$ cat config.mk
export PLATFORM = ihp-sg13g2
export DESIGN_NAME = load_store_unit
export DESIGN_NICKNAME = d
export VERILOG_FILES = /design/src/rtl/load_store_unit.sv
export SDC_FILE = /design/constraint.sdc
export NUM_CORES = 1
export LEC_CHECK = 0
export BUFFER_PORTS_ARGS = -buffer_cell sg13g2_buf_2
export CAP_MARGIN = 20
export CORE_MARGIN = 25
export CORE_UTILIZATION = 50
export CTS_BUF_LIST = sg13g2_buf_16
export DETAILED_ROUTE_END_ITERATION = 6
export PLACE_DENSITY = 0.8
export REMOVE_ABC_BUFFERS = 1
export SLEW_MARGIN = 10
export SYNTH_ARGS = -nofsm -noshare
export SYNTH_HDL_FRONTEND = slang
export SYNTH_SLANG_ARGS = --single-unit
$ cat constraint.sdc
create_clock -name clk -period 1.5 [get_ports clk]
set_input_delay 0.15 -clock clk [delete_from_list [all_inputs] [get_ports clk]]
set_output_delay 0.15 -clock clk [all_outputs]
set_load 0.02 [all_outputs]
$ cat src/rtl/load_store_unit.sv
`default_nettype none
// +----------------------------------------------------------------------------+
// | load_store_unit : RISC-V B/H/W/D loads and stores over a 64-bit word port,   |
// |   read-modify-write for sub-word stores. Option macro: LSU_MISALIGN_CHECK_EN |
// | Revision: 1.0                                                                |
// +----------------------------------------------------------------------------+
module load_store_unit #(
  parameter int unsigned MEM_BYTES = 8192
) (
  input  logic        clk,
  input  logic        rst_n,
  input  logic        req_valid,
  output logic        req_ready,
  input  logic        req_write,
  input  logic [2:0]  req_funct3,
  input  logic [63:0] req_addr,
  input  logic [63:0] req_wdata,
  output logic        resp_valid,
  output logic [63:0] resp_rdata,
  output logic        resp_err,
  output logic        mem_read,
  output logic        mem_write,
  output logic [63:0] mem_address,
  output logic [63:0] mem_write_data,
  input  logic [63:0] mem_read_data
);

  localparam logic [2:0] IDLE   = 3'd0;
  localparam logic [2:0] LOAD   = 3'd1;
  localparam logic [2:0] RMW_RD = 3'd2;
  localparam logic [2:0] WRITE  = 3'd3;
  localparam logic [2:0] RESP   = 3'd4;

  logic [2:0]  state;
  logic [63:0] addr_q;
  logic [63:0] wdata_q;
  logic [63:0] word_q;
  logic [63:0] rdata_q;
  logic [2:0]  funct3_q;
  logic        write_q;
  logic        err_q;

  logic [2:0]  low_mask;
  logic        align_err;
  logic [63:0] req_addr_al;
  logic        req_err;
  logic [63:0] shifted;
  logic [63:0] load_ext;
  logic [7:0]  lane_sh;
  logic [63:0] byte_mask;
  logic [63:0] store_word;

  always_comb begin
    case (req_funct3[1:0])
      2'b00:   low_mask = 3'b000;
      2'b01:   low_mask = 3'b001;
      2'b10:   low_mask = 3'b011;
      default: low_mask = 3'b111;
    endcase
  end

`ifdef LSU_MISALIGN_CHECK_EN
  assign align_err   = |(req_addr[2:0] & low_mask);
  assign req_addr_al = req_addr;
`else
  assign align_err   = 1'b0;
  assign req_addr_al = req_addr & ~{61'd0, low_mask};
`endif

  assign req_err = (req_funct3 == 3'b111) | (req_write & req_funct3[2])
                 | (req_addr >= 64'(MEM_BYTES)) | align_err;

  assign shifted = mem_read_data >> {addr_q[2:0], 3'b000};

  always_comb begin
    case (funct3_q)
      3'b000:  load_ext = {{56{shifted[7]}},  shifted[7:0]};
      3'b001:  load_ext = {{48{shifted[15]}}, shifted[15:0]};
      3'b010:  load_ext = {{32{shifted[31]}}, shifted[31:0]};
      3'b100:  load_ext = {56'd0, shifted[7:0]};
      3'b101:  load_ext = {48'd0, shifted[15:0]};
      3'b110:  load_ext = {32'd0, shifted[31:0]};
      default: load_ext = shifted;
    endcase
  end

  // Byte-lane merge; a doubleword is aligned so its mask covers the whole word.
  always_comb begin
    case (funct3_q[1:0])
      2'b00:   lane_sh = 8'h01 << addr_q[2:0];
      2'b01:   lane_sh = 8'h03 << addr_q[2:0];
      2'b10:   lane_sh = 8'h0F << addr_q[2:0];
      default: lane_sh = 8'hFF;
    endcase
    byte_mask = '0;
    for (int i = 0; i < 8; i++) begin
      byte_mask[8*i +: 8] = {8{lane_sh[i]}};
    end
    store_word = (word_q & ~byte_mask)
               | ((wdata_q << {addr_q[2:0], 3'b000}) & byte_mask);
  end

  always_ff @(posedge clk or negedge rst_n) begin
    if (!rst_n) begin
      state    <= IDLE;
      addr_q   <= '0;
      wdata_q  <= '0;
      word_q   <= '0;
      rdata_q  <= '0;
      funct3_q <= '0;
      write_q  <= 1'b0;
      err_q    <= 1'b0;
    end else begin
      case (state)
        IDLE: begin
          if (req_valid) begin
            addr_q   <= req_addr_al;
            funct3_q <= req_funct3;
            write_q  <= req_write;
            wdata_q  <= req_wdata;
            if (req_err) begin
              err_q   <= 1'b1;
              rdata_q <= '0;
              state   <= RESP;
            end else if (!req_write) begin
              state <= LOAD;
            end else if (req_funct3[1:0] == 2'b11) begin
              state <= WRITE;
            end else begin
              state <= RMW_RD;
            end
          end
        end
        LOAD: begin
          rdata_q <= load_ext;
          err_q   <= 1'b0;
          state   <= RESP;
        end
        RMW_RD: begin
          word_q <= mem_read_data;
          state  <= WRITE;
        end
        WRITE: begin
          rdata_q <= '0;
          err_q   <= 1'b0;
          state   <= RESP;
        end
        RESP:    state <= IDLE;
        default: state <= IDLE;
      endcase
    end
  end

  assign req_ready      = (state == IDLE);
  assign resp_valid     = (state == RESP);
  assign resp_rdata     = rdata_q;
  assign resp_err       = err_q;
  assign mem_read       = (state == LOAD) || (state == RMW_RD);
  assign mem_write      = (state == WRITE) && write_q;
  assign mem_address    = {addr_q[63:3], 3'b000};
  assign mem_write_data = mem_write ? store_word : 64'd0;

endmodule
`default_nettype wire

==> metrics.txt, run 1 <==
# TYPE chip_impl_metric gauge
chip_impl_info{name="status",value="complete, but fails checks"} 1
chip_impl_metric{name="number_of_vias_after_detailed_routing",unit=""} 15300
chip_impl_metric{name="routed_length_per_instance",unit="µm"} 42.6
chip_impl_info{name="hold_path.class",value="in2reg"} 1
chip_impl_metric{name="floorplan.die.height",unit="µm"} 284
chip_impl_metric{name="layout_overhead_on_the_synthesized_area",unit="%"} 38.8
chip_impl_metric{name="synth_mux_area_share",unit="%"} 20.8
chip_impl_info{name="cts_root_buffer",value="sg13g2_buf_16"} 1
chip_impl_metric{name="wl",unit="µm"} 91200
chip_impl_info{name="violations",value="setup timing"} 1
chip_impl_metric{name="grt_max_degree",unit=""} 9
chip_impl_metric{name="floorplan.rows",unit=""} 61
chip_impl_metric{name="clk-insertion-delay-late",unit="ns"} 0.27
chip_impl_metric{name="final-instance-count-excl-fill",unit=""} 2143
chip_impl_metric{name="global_route.overflow_total",unit=""} 0
chip_impl_metric{name="global_route_wire_length_before_repair",unit="µm"} 121000
chip_impl_metric{name="synth.avg_cell_area",unit="µm²"} 18.6
chip_impl_info{name="kind_of_end_point_of_the_critical_path",value="output pin"} 1
chip_impl_metric{name="utilization",unit="%"} 70.6
chip_impl_metric{name="mappedNetlistArea",unit="mm²"} 0.0273
chip_impl_metric{name="synth-warning-count",unit=""} 1
chip_impl_metric{name="num-nets-final",unit=""} 2337
chip_impl_metric{name="synthesis.instances",unit=""} 1466
chip_impl_metric{name="detail_route.vias_per_cell",unit=""} 7.12
chip_impl_info{name="critPathLaunchType",value="flip-flop"} 1
chip_impl_metric{name="detailed_place_hpwl",unit="µm"} 65200
chip_impl_metric{name="drt_iter0_drc",unit=""} 1474
chip_impl_metric{name="cts.clk_slew.worst_paths",unit="ns"} 0.02
chip_impl_metric{name="die_w",unit="µm"} 284
chip_impl_metric{name="drtPass1Iterations",unit=""} 7
chip_impl_metric{name="clock_path_buffers",unit=""} 3
chip_impl_metric{name="drv_cap",unit=""} 0
chip_impl_metric{name="tightestPinTransition",unit="ns"} 0.279
chip_impl_metric{name="drv_fanout",unit=""} 0
chip_impl_metric{name="grt.total_usage",unit="%"} 13.3
chip_impl_metric{name="layout-drive-gt1-share",unit="%"} 38.7
chip_impl_metric{name="number_of_buffers_created_by_cts",unit=""} 42
chip_impl_metric{name="drc",unit=""} 0
chip_impl_info{name="type_of_the_setup_path_with_the_least_slack",value="reg2out"} 1
chip_impl_metric{name="cts_hold_buffers",unit=""} 0
chip_impl_metric{name="antenna_left",unit=""} 0
chip_impl_metric{name="htree_levels",unit=""} 3
chip_impl_metric{name="final-max-slew-violation-count",unit=""} 0
chip_impl_metric{name="finalCritPeriodShare",unit="%"} 119
chip_impl_metric{name="placed_cell_area",unit="mm²"} 0.0320
chip_impl_metric{name="synth_compound_gate_area_share",unit="%"} 10.9
chip_impl_info{name="top_library_cells_by_usage_in_the_layout_fill_and_taps_aside",value="sg13g2_buf_2, sg13g2_mux2_1, sg13g2_dfrbpq_1"} 1
chip_impl_metric{name="post_synth_and_or_nand_nor_area_fraction",unit="%"} 13.5
chip_impl_metric{name="timing.slew.headroom",unit="%"} 88.9
chip_impl_metric{name="count_of_state_elements_after_synthesis",unit=""} 264
chip_impl_metric{name="globalplace.congestion",unit=""} 0.623
chip_impl_metric{name="ys_seq_area_share",unit="%"} 47.4
chip_impl_metric{name="finalSetupViolations",unit=""} 104
chip_impl_metric{name="cellPowerDensity",unit="mW/mm²"} 575
chip_impl_metric{name="floorplan.die_area",unit="mm²"} 0.0805
chip_impl_metric{name="fmax",unit="GHz"} 0.561
chip_impl_metric{name="post_synth_xor_area_fraction",unit="%"} 0
chip_impl_metric{name="post-route-min-period",unit="ns"} 1.78
chip_impl_info{name="cts_tree",value="done"} 1
chip_impl_info{name="synthFlopType",value="sg13g2_dfrbpq_1"} 1
chip_impl_metric{name="placed_cells_incl_taps",unit=""} 1969
chip_impl_metric{name="ys_types",unit=""} 37
chip_impl_metric{name="num_tap_cells",unit=""} 0
chip_impl_metric{name="antenna_cells_inserted",unit=""} 0
chip_impl_metric{name="clock_sinks",unit=""} 264
chip_impl_metric{name="holdWs",unit="ns"} 0.0780
chip_impl_metric{name="crit_fanout",unit=""} 6
chip_impl_info{name="mostFrequentLayoutCell",value="sg13g2_buf_2"} 1
chip_impl_metric{name="maximum_vdd_drop",unit="V"} 0.0220
chip_impl_info{name="synth_comb_area_leader",value="multiplexers"} 1
chip_impl_metric{name="ioPinCount",unit=""} 396
chip_impl_metric{name="post_route_design_area",unit="mm²"} 0.0379
chip_impl_metric{name="floorplan.initialDensity",unit="%"} 50.9
chip_impl_metric{name="antenna_found_initial",unit=""} 0
chip_impl_metric{name="port_buffers",unit=""} 392
chip_impl_metric{name="clock_skew",unit="ns"} 0.00736
chip_impl_metric{name="final.setup.worst_slack",unit="ns"} -0.283
chip_impl_metric{name="critPathArrivalTime",unit="ns"} 1.63
chip_impl_info{name="rsz0062_at_grt",value="yes"} 1
chip_impl_metric{name="p_leak",unit="nW"} 1410
chip_impl_metric{name="worst_endpoint_required_time",unit="ns"} 1.35
chip_impl_metric{name="core-area",unit="mm²"} 0.0537
chip_impl_metric{name="grt_pass1_vias",unit=""} 14500
chip_impl_metric{name="timing_hold_violations_final",unit=""} 0
Yosys cell counts, types with 2 or more instances:
cell / n / area, µm²
sg13g2_or2_1: 5 / 45.4
sg13g2_dfrbpq_1: 264 / 12900
sg13g2_buf_1: 112 / 813
sg13g2_nor2_1: 59 / 428
sg13g2_buf_8: 9 / 212
sg13g2_nor3_2: 5 / 81.6
sg13g2_inv_1: 15 / 81.6
sg13g2_nand2b_1: 35 / 318
sg13g2_buf_2: 40 / 363
sg13g2_buf_4: 20 / 290
sg13g2_nand4_1: 3 / 32.7
sg13g2_a21o_1: 22 / 279
sg13g2_a22oi_1: 97 / 1050
sg13g2_a221oi_1: 19 / 276
sg13g2_nand3_1: 30 / 272
sg13g2_buf_16: 5 / 227
sg13g2_nor3_1: 28 / 254
sg13g2_nand2_2: 33 / 359
sg13g2_and2_1: 60 / 544
sg13g2_nor2_2: 3 / 32.7
sg13g2_nor2b_1: 21 / 191
sg13g2_a21oi_2: 3 / 43.5
sg13g2_nor2b_2: 2 / 25.4
sg13g2_a21oi_1: 83 / 753
sg13g2_and3_1: 3 / 38.1
sg13g2_o21ai_1: 62 / 562
sg13g2_nand3b_1: 3 / 38.1
sg13g2_nand2_1: 118 / 856
sg13g2_mux2_1: 266 / 4830
sg13g2_nor4_1: 13 / 142
sg13g2_mux4_1: 22 / 838
final cells by class:
type	count	area (µm²)
Clock buffer	49	2220
Fill cell	2111	15800
Inverter	16	99.8
Multi-Input combinational cell	999	13000
Sequential cell	264	12900
Tie cell	3	21.8
Timing Repair Buffer	812	9650
sequential cells by signal, summed over array words and instances (netlist names):
name	cells
resp_rdata	64
addr_q	64
wdata_q	64
funct3_q	3
state	3
resp_err	1
word_q	64
write_q	1
worst paths after layout:
kind,from,to,slack [ns],depth (start not counted)
max,addr_q[1]$_DFFE_PN0P_,mem_write_data[38],-0.28,10
min,req_wdata[9],wdata_q[9]$_DFFE_PN0P_,0.08,2
max reg2reg,addr_q[0]$_DFFE_PN0P_,resp_rdata[40]$_DFFE_PN0P_,-0.14,11
min reg2reg,resp_rdata[6]$_DFFE_PN0P_,resp_rdata[6]$_DFFE_PN0P_,0.29,2
max in group asynchronous,rst_n,wdata_q[28]$_DFFE_PN0P_,0.72,4
min in group asynchronous,rst_n,wdata_q[50]$_DFFE_PN0P_,0.32,2
where the power goes:
part,internal [W],total [W],switching [W]
Combinational,0.00219,0.00436,0.00217
Clock,0.00475,0.00702,0.00228
Sequential,0.0101,0.0104,0.000321
worst max-delay path: stages (launching register included):
cell and delay, ns:
sg13g2_dfrbpq_2 0.21, sg13g2_buf_8 0.09, sg13g2_a21o_1 0.11, sg13g2_a22oi_1 0.10, sg13g2_nor2_2 0.06, sg13g2_a221oi_1 0.17, sg13g2_buf_2 0.18, sg13g2_a221oi_1 0.06
sg13g2_nor3_2 0.14, sg13g2_buf_2 0.15, sg13g2_buf_8 0.09
metrics by stage:
step / TNS (ns) / setup slack [ns] / power, W
floorplan: -576.93 / -2.49 / 0.0125
global placement: -0.159 / -0.0659 / 0.0136
detailed placement: -0.266 / -0.105 / 0.0137
CTS: -4.55 / -0.163 / 0.0211
global route: -21.61 / -0.353 / 0.0223
finish: -14.64 / -0.283 / 0.0218
cells by family after synthesis:
family | count (synthesis)
flops | 264
mux | 289
simple gates | 423
compound gates | 287
buf+inv | 202
other cells | 1
routing by layer:
metal | up-vias | track usage (%) | wire length, µm
Metal5 | - | 0 | 230
Metal4 | 36 | 1.14 | 9560
Metal3 | 1206 | 21.2 | 39800
Metal2 | 7274 | 32.1 | 41700
Metal1 | 6752 | - | -
timing repair:
action / 4_1_cts / 5_1_grt
setup buffers: 67 / 80
setup endpoints to repair: 67 / 129
pin swaps: 66 / 82
gates resized for setup: 235 / 153
Power figures use the tool's default switching activity.
==> inputs of run 2 (changes only) <==
--- a/config.mk
+++ b/config.mk
@@ -10,6 +10,7 @@
 export CORE_MARGIN = 25
 export CORE_UTILIZATION = 50
 export CTS_BUF_LIST = sg13g2_buf_16
+export CTS_CLUSTER_DIAMETER = 200
 export DETAILED_ROUTE_END_ITERATION = 6
 export PLACE_DENSITY = 0.8
 export REMOVE_ABC_BUFFERS = 1
==> constraint.sdc (replaced) <==
create_clock -name clk -period 1.9 [get_ports clk]
set_input_delay 0.19 -clock clk [delete_from_list [all_inputs] [get_ports clk]]
set_output_delay 0.19 -clock clk [all_outputs]
set_load 0.02 [all_outputs]
==> run 2 against run 1 <==
Compared with the run above:
- wire length decreased by 14%
- via count shrank 10%
- worst setup slack improved by 0.33 ns
- sequential power down 21%
- critical path type unchanged
- core utilization decreased by 7.4 points
- the run now ends clean
- final cell count decreased by 6.6%
- combinational power down 39%
- clock power shrank 22%
- sequential share of layout area is 4.0 points higher
==> metrics.txt, run 2 (same netlist as run 1, synthesis figures left out) <==
# TYPE chip_impl_metric gauge
chip_impl_info{name="status",value="finished clean"} 1
chip_impl_metric{name="floorplan.die.height",unit="µm"} 284
chip_impl_metric{name="cell_internal_pwr",unit="W"} 0.0130
chip_impl_metric{name="crit_path_max_incr_delay",unit="ns"} 0.22
chip_impl_metric{name="final.setup.worst_slack",unit="ns"} 0.0480
chip_impl_metric{name="floorplan.rows",unit=""} 61
chip_impl_metric{name="detailed_place_hpwl",unit="µm"} 64500
chip_impl_info{name="critPathLaunchType",value="flip-flop"} 1
chip_impl_metric{name="seqPwrFrac",unit="%"} 50.0
chip_impl_info{name="origin_of_the_worst_setup_path",value="addr_q[0]$_DFFE_PN0P_"} 1
chip_impl_metric{name="post-route-min-period",unit="ns"} 1.85
chip_impl_info{name="type_of_the_setup_path_with_the_least_slack",value="reg2out"} 1
chip_impl_metric{name="routed_length_per_instance",unit="µm"} 39.4
chip_impl_info{name="r2r-start",value="addr_q[1]$_DFFE_PN0P_"} 1
chip_impl_metric{name="cellPowerDensity",unit="mW/mm²"} 482
chip_impl_metric{name="dpl_worst_slack",unit="ns"} 0.178
chip_impl_metric{name="number_of_buffers_created_by_cts",unit=""} 42
chip_impl_metric{name="net_switching_component_of_the_power",unit="W"} 0.00341
chip_impl_info{name="mostFrequentLayoutCell",value="sg13g2_buf_2"} 1
chip_impl_metric{name="grt.total_usage",unit="%"} 12.2
chip_impl_metric{name="final-instance-count-excl-fill",unit=""} 2001
chip_impl_metric{name="num-nets-final",unit=""} 2195
chip_impl_metric{name="timing.slew.headroom",unit="%"} 81.9
chip_impl_metric{name="worst_endpoint_required_time",unit="ns"} 1.71
chip_impl_metric{name="final-max-slew-violation-count",unit=""} 0
chip_impl_metric{name="floorplan.initialDensity",unit="%"} 50.9
chip_impl_metric{name="worst-r2r-setup-slack",unit="ns"} 0.18
chip_impl_metric{name="clock_path_buffers",unit=""} 3
chip_impl_metric{name="drt_iter0_drc",unit=""} 1093
chip_impl_info{name="worst_path_cell_trace",value="buf_8 > buf_8 > buf_1 > mux2_1 > mux2_1 > nand2_1 > nand3_1 > o21ai_1 > nor2_1 > buf_2"} 1
chip_impl_metric{name="fmax",unit="GHz"} 0.540
chip_impl_metric{name="detail_route.vias_per_cell",unit=""} 6.87
chip_impl_metric{name="hold_path_depth",unit=""} 3
chip_impl_metric{name="totalNegativeSetupSlack",unit="ns"} 0
chip_impl_metric{name="clock_skew",unit="ns"} 0.00870
chip_impl_metric{name="crit_fanout",unit=""} 8
chip_impl_info{name="worst_hold_startpoint",value="req_addr[1]"} 1
chip_impl_info{name="top_library_cells_by_usage_in_the_layout_fill_and_taps_aside",value="sg13g2_buf_2, sg13g2_mux2_1, sg13g2_dfrbpq_1"} 1
chip_impl_metric{name="global_route_wire_length_before_repair",unit="µm"} 111000
chip_impl_metric{name="tightestPinTransition",unit="ns"} 0.454
chip_impl_metric{name="ff2ff_path_depth",unit=""} 9
chip_impl_metric{name="antenna_left",unit=""} 0
chip_impl_metric{name="critPathArrivalTime",unit="ns"} 1.66
chip_impl_metric{name="port_buffers",unit=""} 392
chip_impl_metric{name="pwr-share-clk",unit="%"} 33.6
chip_impl_metric{name="timing_hold_violations_final",unit=""} 0
chip_impl_metric{name="placed_cells_incl_taps",unit=""} 1920
chip_impl_metric{name="maximum_vdd_drop",unit="V"} 0.0130
chip_impl_metric{name="die_w",unit="µm"} 284
chip_impl_info{name="worstReg2RegEnd",value="resp_rdata[45]$_DFFE_PN0P_"} 1
chip_impl_metric{name="ff_latch_area",unit="mm²"} 0.0129
chip_impl_metric{name="ioPinCount",unit=""} 396
chip_impl_info{name="cts_root_buffer",value="sg13g2_buf_16"} 1
chip_impl_metric{name="number_of_vias_after_detailed_routing",unit=""} 13700
chip_impl_metric{name="drv_cap",unit=""} 0
chip_impl_info{name="cts_tree",value="done"} 1
chip_impl_metric{name="holdWs",unit="ns"} 0.116
chip_impl_metric{name="power.switching_fraction",unit="%"} 20.8
chip_impl_metric{name="grt_pass1_vias",unit=""} 13700
chip_impl_info{name="kind_of_end_point_of_the_critical_path",value="output pin"} 1
chip_impl_metric{name="globalplace.congestion",unit=""} 0.624
chip_impl_metric{name="global_route.overflow_total",unit=""} 0
chip_impl_metric{name="p_leak",unit="nW"} 1520
chip_impl_metric{name="n_fill_cell",unit=""} 2573
chip_impl_metric{name="clk-insertion-delay-late",unit="ns"} 0.27
chip_impl_metric{name="layout-drive-gt1-share",unit="%"} 30.5
chip_impl_metric{name="wl",unit="µm"} 78800
chip_impl_info{name="worst_path_max_delay_cell",value="sg13g2_dfrbpq_2"} 1
chip_impl_metric{name="finalCritPeriodShare",unit="%"} 97.5
chip_impl_metric{name="cts.clk_slew.worst_paths",unit="ns"} 0.02
chip_impl_metric{name="finalSetupViolations",unit=""} 0
chip_impl_info{name="critPathTopFamily",value="buffers and inverters"} 1
chip_impl_metric{name="htree_levels",unit=""} 3
chip_impl_metric{name="floorplan.die_area",unit="mm²"} 0.0805
chip_impl_metric{name="layout_overhead_on_the_synthesized_area",unit="%"} 24.3
chip_impl_metric{name="num_tap_cells",unit=""} 0
chip_impl_info{name="rsz0062_at_grt",value="yes"} 1
chip_impl_metric{name="clock_sinks",unit=""} 264
chip_impl_metric{name="antenna_cells_inserted",unit=""} 0
chip_impl_metric{name="core-area",unit="mm²"} 0.0537
chip_impl_metric{name="drtPass1Iterations",unit=""} 5
chip_impl_info{name="hold_path.class",value="in2reg"} 1
chip_impl_metric{name="multiInputGateArea",unit="mm²"} 0.0125
chip_impl_metric{name="power.share.combinational",unit="%"} 16.4
chip_impl_metric{name="drc",unit=""} 0
chip_impl_metric{name="antenna_found_initial",unit=""} 0
chip_impl_info{name="worst_hold_path.endpoint",value="addr_q[1]$_DFFE_PN0P_"} 1
chip_impl_metric{name="totalPowerFinal",unit="W"} 0.0164
chip_impl_metric{name="drv_fanout",unit=""} 0
chip_impl_metric{name="grt_max_degree",unit=""} 9
chip_impl_metric{name="crit_buf_inv",unit=""} 4
run 2: tightest hold or removal path, stage by stage:
cell             delay (ns)
sg13g2_buf_2           0.06
sg13g2_nand2b_1        0.04
sg13g2_o21ai_1         0.05
run 2: what timing repair did:
action | in CTS | in global routing
setup endpoints to repair | 38 | 50
gates resized for setup | 26 | 51
hold buffers | 0 | 0
pin swaps | 0 | 14
setup buffers | 7 | 26
run 2: stage by stage:
stage                     utilization, %  cell area [µm²]
after floorplan                        -            25400
after global placement              57.9            31100
after detailed placement            57.9            31100
after CTS                           62.3            33500
after global routing                63.2            33900
final                               63.2            33900
run 2: layer usage:
layer | wire (µm) | global-route usage, % | vias up
Metal5 | 161 | 0.0511 | -
Metal4 | 4840 | 0.504 | 10
Metal3 | 37500 | 20.8 | 711
Metal2 | 36300 | 28.2 | 6549
Metal1 | - | - | 6471
run 2: power groups by stage:
stage	combinational, W	sequential, W	clock (W)
6_report	0.00268	0.00819	0.00550
5_1_grt	0.00284	0.00822	0.00572
3_5_place_dp	0.00244	0.00823	0
2_1_floorplan	0.00150	0.00834	0
3_3_place_gp	0.00239	0.00821	0
4_1_cts	0.00250	0.00818	0.00550
run 2: how the worst max path moves through the flow:
stage / cells after the start / endpoint / slack [ns]
2_1_floorplan: 4 / mem_write_data[32] / -2.10
3_3_place_gp: 11 / mem_write_data[55] / 0.22
3_5_place_dp: 10 / resp_rdata[8]$_DFFE_PN0P_ / 0.18
4_1_cts: 11 / mem_write_data[48] / 0.001
5_1_grt: 10 / mem_write_data[62] / -0.04
6_report: 10 / mem_write_data[62] / 0.05
run 2: cell type report:
class | instances | share of cell area, %
Sequential cell | 264 | 38.2
Clock buffer | 49 | 6.55
Timing Repair Buffer | 670 | 18.0
Multi-Input combinational cell | 999 | 36.9
Tie cell | 3 | 0.0642
Inverter | 16 | 0.278
==> inputs of run 3 (changes only) <==
--- a/config.mk
+++ b/config.mk
@@ -7,7 +7,7 @@
 export LEC_CHECK = 0
 export BUFFER_PORTS_ARGS = -buffer_cell sg13g2_buf_2
 export CAP_MARGIN = 20
-export CORE_MARGIN = 25
+export CORE_MARGIN = 18
 export CORE_UTILIZATION = 50
 export CTS_BUF_LIST = sg13g2_buf_16
 export CTS_CLUSTER_DIAMETER = 200
==> run 3 against run 2 <==
Compared with the run above:
- non-clock buffer count fell by 21
- count of clock-buffer cells in the layout unchanged
- clock power barely moved
- final cell count fell by 1.0%
- worst hold slack gained 0.0017 ns
- sequential power about the same
- sequential cell count unchanged
- worst setup slack got worse by 0.016 ns
- clock skew is 0.0030 ns lower
- critical endpoint is now mem_write_data[37]
- largest cell class unchanged
- largest power group unchanged
==> metrics.txt, run 3 (same netlist as run 1, synthesis figures left out) <==
# TYPE chip_impl_metric gauge
chip_impl_metric{name="post-route-min-period",unit="ns"} 1.87
chip_impl_metric{name="number_of_vias_after_detailed_routing",unit=""} 13500
chip_impl_metric{name="cts.clk_slew.worst_paths",unit="ns"} 0.03
chip_impl_metric{name="grt.total_usage",unit="%"} 13.0
chip_impl_metric{name="grt_max_degree",unit=""} 9
chip_impl_metric{name="crit_fanout",unit=""} 7
chip_impl_metric{name="detailed_place_hpwl",unit="µm"} 60800
chip_impl_metric{name="final-max-slew-violation-count",unit=""} 0
chip_impl_metric{name="antenna_left",unit=""} 0
chip_impl_metric{name="floorplan.die_area",unit="mm²"} 0.0727
chip_impl_metric{name="detail_route.vias_per_cell",unit=""} 6.81
chip_impl_metric{name="floorplan.initialDensity",unit="%"} 50.7
chip_impl_info{name="type_of_the_setup_path_with_the_least_slack",value="reg2out"} 1
chip_impl_metric{name="antenna_cells_inserted",unit=""} 0
chip_impl_metric{name="finalSetupViolations",unit=""} 0
chip_impl_metric{name="cellPowerDensity",unit="mW/mm²"} 484
chip_impl_info{name="kind_of_end_point_of_the_critical_path",value="output pin"} 1
chip_impl_metric{name="num-nets-final",unit=""} 2174
chip_impl_metric{name="layout_overhead_on_the_synthesized_area",unit="%"} 23.6
chip_impl_metric{name="number_of_buffers_created_by_cts",unit=""} 42
chip_impl_metric{name="num_tap_cells",unit=""} 0
chip_impl_metric{name="ioPinCount",unit=""} 396
chip_impl_metric{name="floorplan.die.height",unit="µm"} 270
chip_impl_info{name="worst_path_cell_trace",value="buf_8 > buf_8 > a21o_1 > a22oi_1 > nor2_1 > a221oi_1 > buf_2 > buf_1 > nor3_1 > nor3_1 > buf_2"} 1
chip_impl_metric{name="routed_length_per_instance",unit="µm"} 38.1
chip_impl_metric{name="drv_fanout",unit=""} 0
chip_impl_metric{name="totalNegativeSetupSlack",unit="ns"} 0
chip_impl_metric{name="wl",unit="µm"} 75400
chip_impl_metric{name="timing_hold_violations_final",unit=""} 0
chip_impl_info{name="worstReg2RegEnd",value="resp_rdata[13]$_DFFE_PN0P_"} 1
chip_impl_metric{name="worst-r2r-setup-slack",unit="ns"} 0.15
chip_impl_metric{name="clock_sinks",unit=""} 264
chip_impl_info{name="origin_of_the_worst_setup_path",value="addr_q[1]$_DFFE_PN0P_"} 1
chip_impl_metric{name="ff2ff_path_depth",unit=""} 12
chip_impl_metric{name="drv_cap",unit=""} 0
chip_impl_metric{name="clock_path_buffers",unit=""} 3
chip_impl_metric{name="n_fill_cell",unit=""} 2587
chip_impl_info{name="critical_path.endpoint",value="mem_write_data[37]"} 1
chip_impl_metric{name="layout-drive-gt1-share",unit="%"} 30.6
chip_impl_info{name="cts_root_buffer",value="sg13g2_buf_16"} 1
chip_impl_info{name="r2r-start",value="addr_q[1]$_DFFE_PN0P_"} 1
chip_impl_metric{name="htree_levels",unit=""} 3
chip_impl_metric{name="port_buffers",unit=""} 392
chip_impl_info{name="top_library_cells_by_usage_in_the_layout_fill_and_taps_aside",value="sg13g2_buf_2, sg13g2_mux2_1, sg13g2_dfrbpq_1"} 1
chip_impl_info{name="cts_tree",value="done"} 1
chip_impl_metric{name="core-area",unit="mm²"} 0.0538
chip_impl_metric{name="finalCritPeriodShare",unit="%"} 98.3
chip_impl_metric{name="globalplace.congestion",unit=""} 0.617
chip_impl_metric{name="antenna_found_initial",unit=""} 0
chip_impl_metric{name="drt_iter0_drc",unit=""} 1055
chip_impl_info{name="mostFrequentLayoutCell",value="sg13g2_buf_2"} 1
chip_impl_metric{name="p_leak",unit="nW"} 1530
chip_impl_metric{name="grt_pass1_vias",unit=""} 13700
chip_impl_metric{name="maximum_vdd_drop",unit="V"} 0.0135
chip_impl_metric{name="cts_hold_buffers",unit=""} 0
chip_impl_metric{name="worst_endpoint_required_time",unit="ns"} 1.71
chip_impl_metric{name="drc",unit=""} 0
chip_impl_metric{name="crit_path_max_incr_delay",unit="ns"} 0.23
chip_impl_metric{name="drtPass1Iterations",unit=""} 5
chip_impl_metric{name="utilization",unit="%"} 62.7
chip_impl_info{name="status",value="finished clean"} 1
chip_impl_metric{name="global_route_wire_length_before_repair",unit="µm"} 108000
chip_impl_metric{name="timing.slew.headroom",unit="%"} 81.0
chip_impl_info{name="critPathLaunchType",value="flip-flop"} 1
chip_impl_metric{name="critPathArrivalTime",unit="ns"} 1.68
chip_impl_info{name="hold_path.class",value="in2reg"} 1
chip_impl_metric{name="tightestPinTransition",unit="ns"} 0.476
chip_impl_metric{name="clock_skew",unit="ns"} 0.00570
chip_impl_info{name="worst_path_max_delay_cell",value="sg13g2_dfrbpq_2"} 1
chip_impl_metric{name="floorplan.rows",unit=""} 61
chip_impl_metric{name="fmax",unit="GHz"} 0.535
chip_impl_metric{name="global_route.overflow_total",unit=""} 0
chip_impl_metric{name="clk-insertion-delay-late",unit="ns"} 0.26
chip_impl_metric{name="die_w",unit="µm"} 270
[run 3: cell types whose count changed in the layout (fill, tap and decap cells not counted), sizes merged]
cell / change
buf: -21
[run 3: area by class of cell]
cell class	instances	area, µm²	share of cell area (%)
inverters	16	88.9	0.264
flip-flops and latches	264	12900	38.4
tie cells	3	21.8	0.0646
multi-input cells	999	12500	37.1
clock buffers	49	2220	6.59
repair buffers	649	5940	17.6
[run 3: stage by stage]
stage                     hold slack [ns]  instance area (µm²)  setup WS, ns  cells  power (W)
after global placement              0.274                30900         0.127   1905     0.0106
after global routing               0.0826                33700       -0.0323   1980     0.0167
after detailed placement            0.287                30900         0.127   1905     0.0106
after CTS                          0.0809                33300       -0.0197   1963     0.0162
after floorplan                     0.277                25400         -2.10   1282    0.00984
final                               0.117                33700        0.0322   1980     0.0163
[run 3: critical path: cells and delay by family, from the launching register on]
family                 cells  cell delay [ns]
buffers and inverters      5             0.61
DFF                        1             0.23
AOI/OAI and AO/OA          3             0.36
and+or+nand+nor            3             0.23
[run 3: power breakdown]
| group | internal, W | switching [W] |
|---|---|---|
| combinational | 0.00125 | 0.00138 |
| sequential | 0.00795 | 0.000240 |
| clock | 0.00375 | 0.00176 |
[run 3: worst min-delay path by stage]
stage	cells past startpoint	start	slack [ns]	to
after floorplan	2	word_q[34]$_DFFE_PN0P_	0.28	word_q[34]$_DFFE_PN0P_
final	2	req_wdata[7]	0.12	wdata_q[7]$_DFFE_PN0P_
after CTS	2	req_wdata[32]	0.08	wdata_q[32]$_DFFE_PN0P_
after detailed placement	2	resp_rdata[5]$_DFFE_PN0P_	0.29	resp_rdata[5]$_DFFE_PN0P_
after global placement	2	resp_rdata[5]$_DFFE_PN0P_	0.27	resp_rdata[5]$_DFFE_PN0P_
after global routing	2	req_wdata[45]	0.08	wdata_q[45]$_DFFE_PN0P_
[run 3: timing repair]
| item | CTS | global route |
|---|---|---|
| resized for setup | 28 | 55 |
| pin swaps | 1 | 7 |
| setup endpoints to repair | 45 | 64 |
| cloned | 0 | 0 |
| setup buffers | 9 | 17 |
[run 3: metal layers]
metal	vias up	routed length, µm	share of wire, %	GRT usage (%)
Metal1	6408	-	-	-
Metal2	6368	35200	47	30.1
Metal3	681	35000	46	21.7
Metal4	21	5100	6.8	1.25
Metal5	-	138	0.18	0.0473
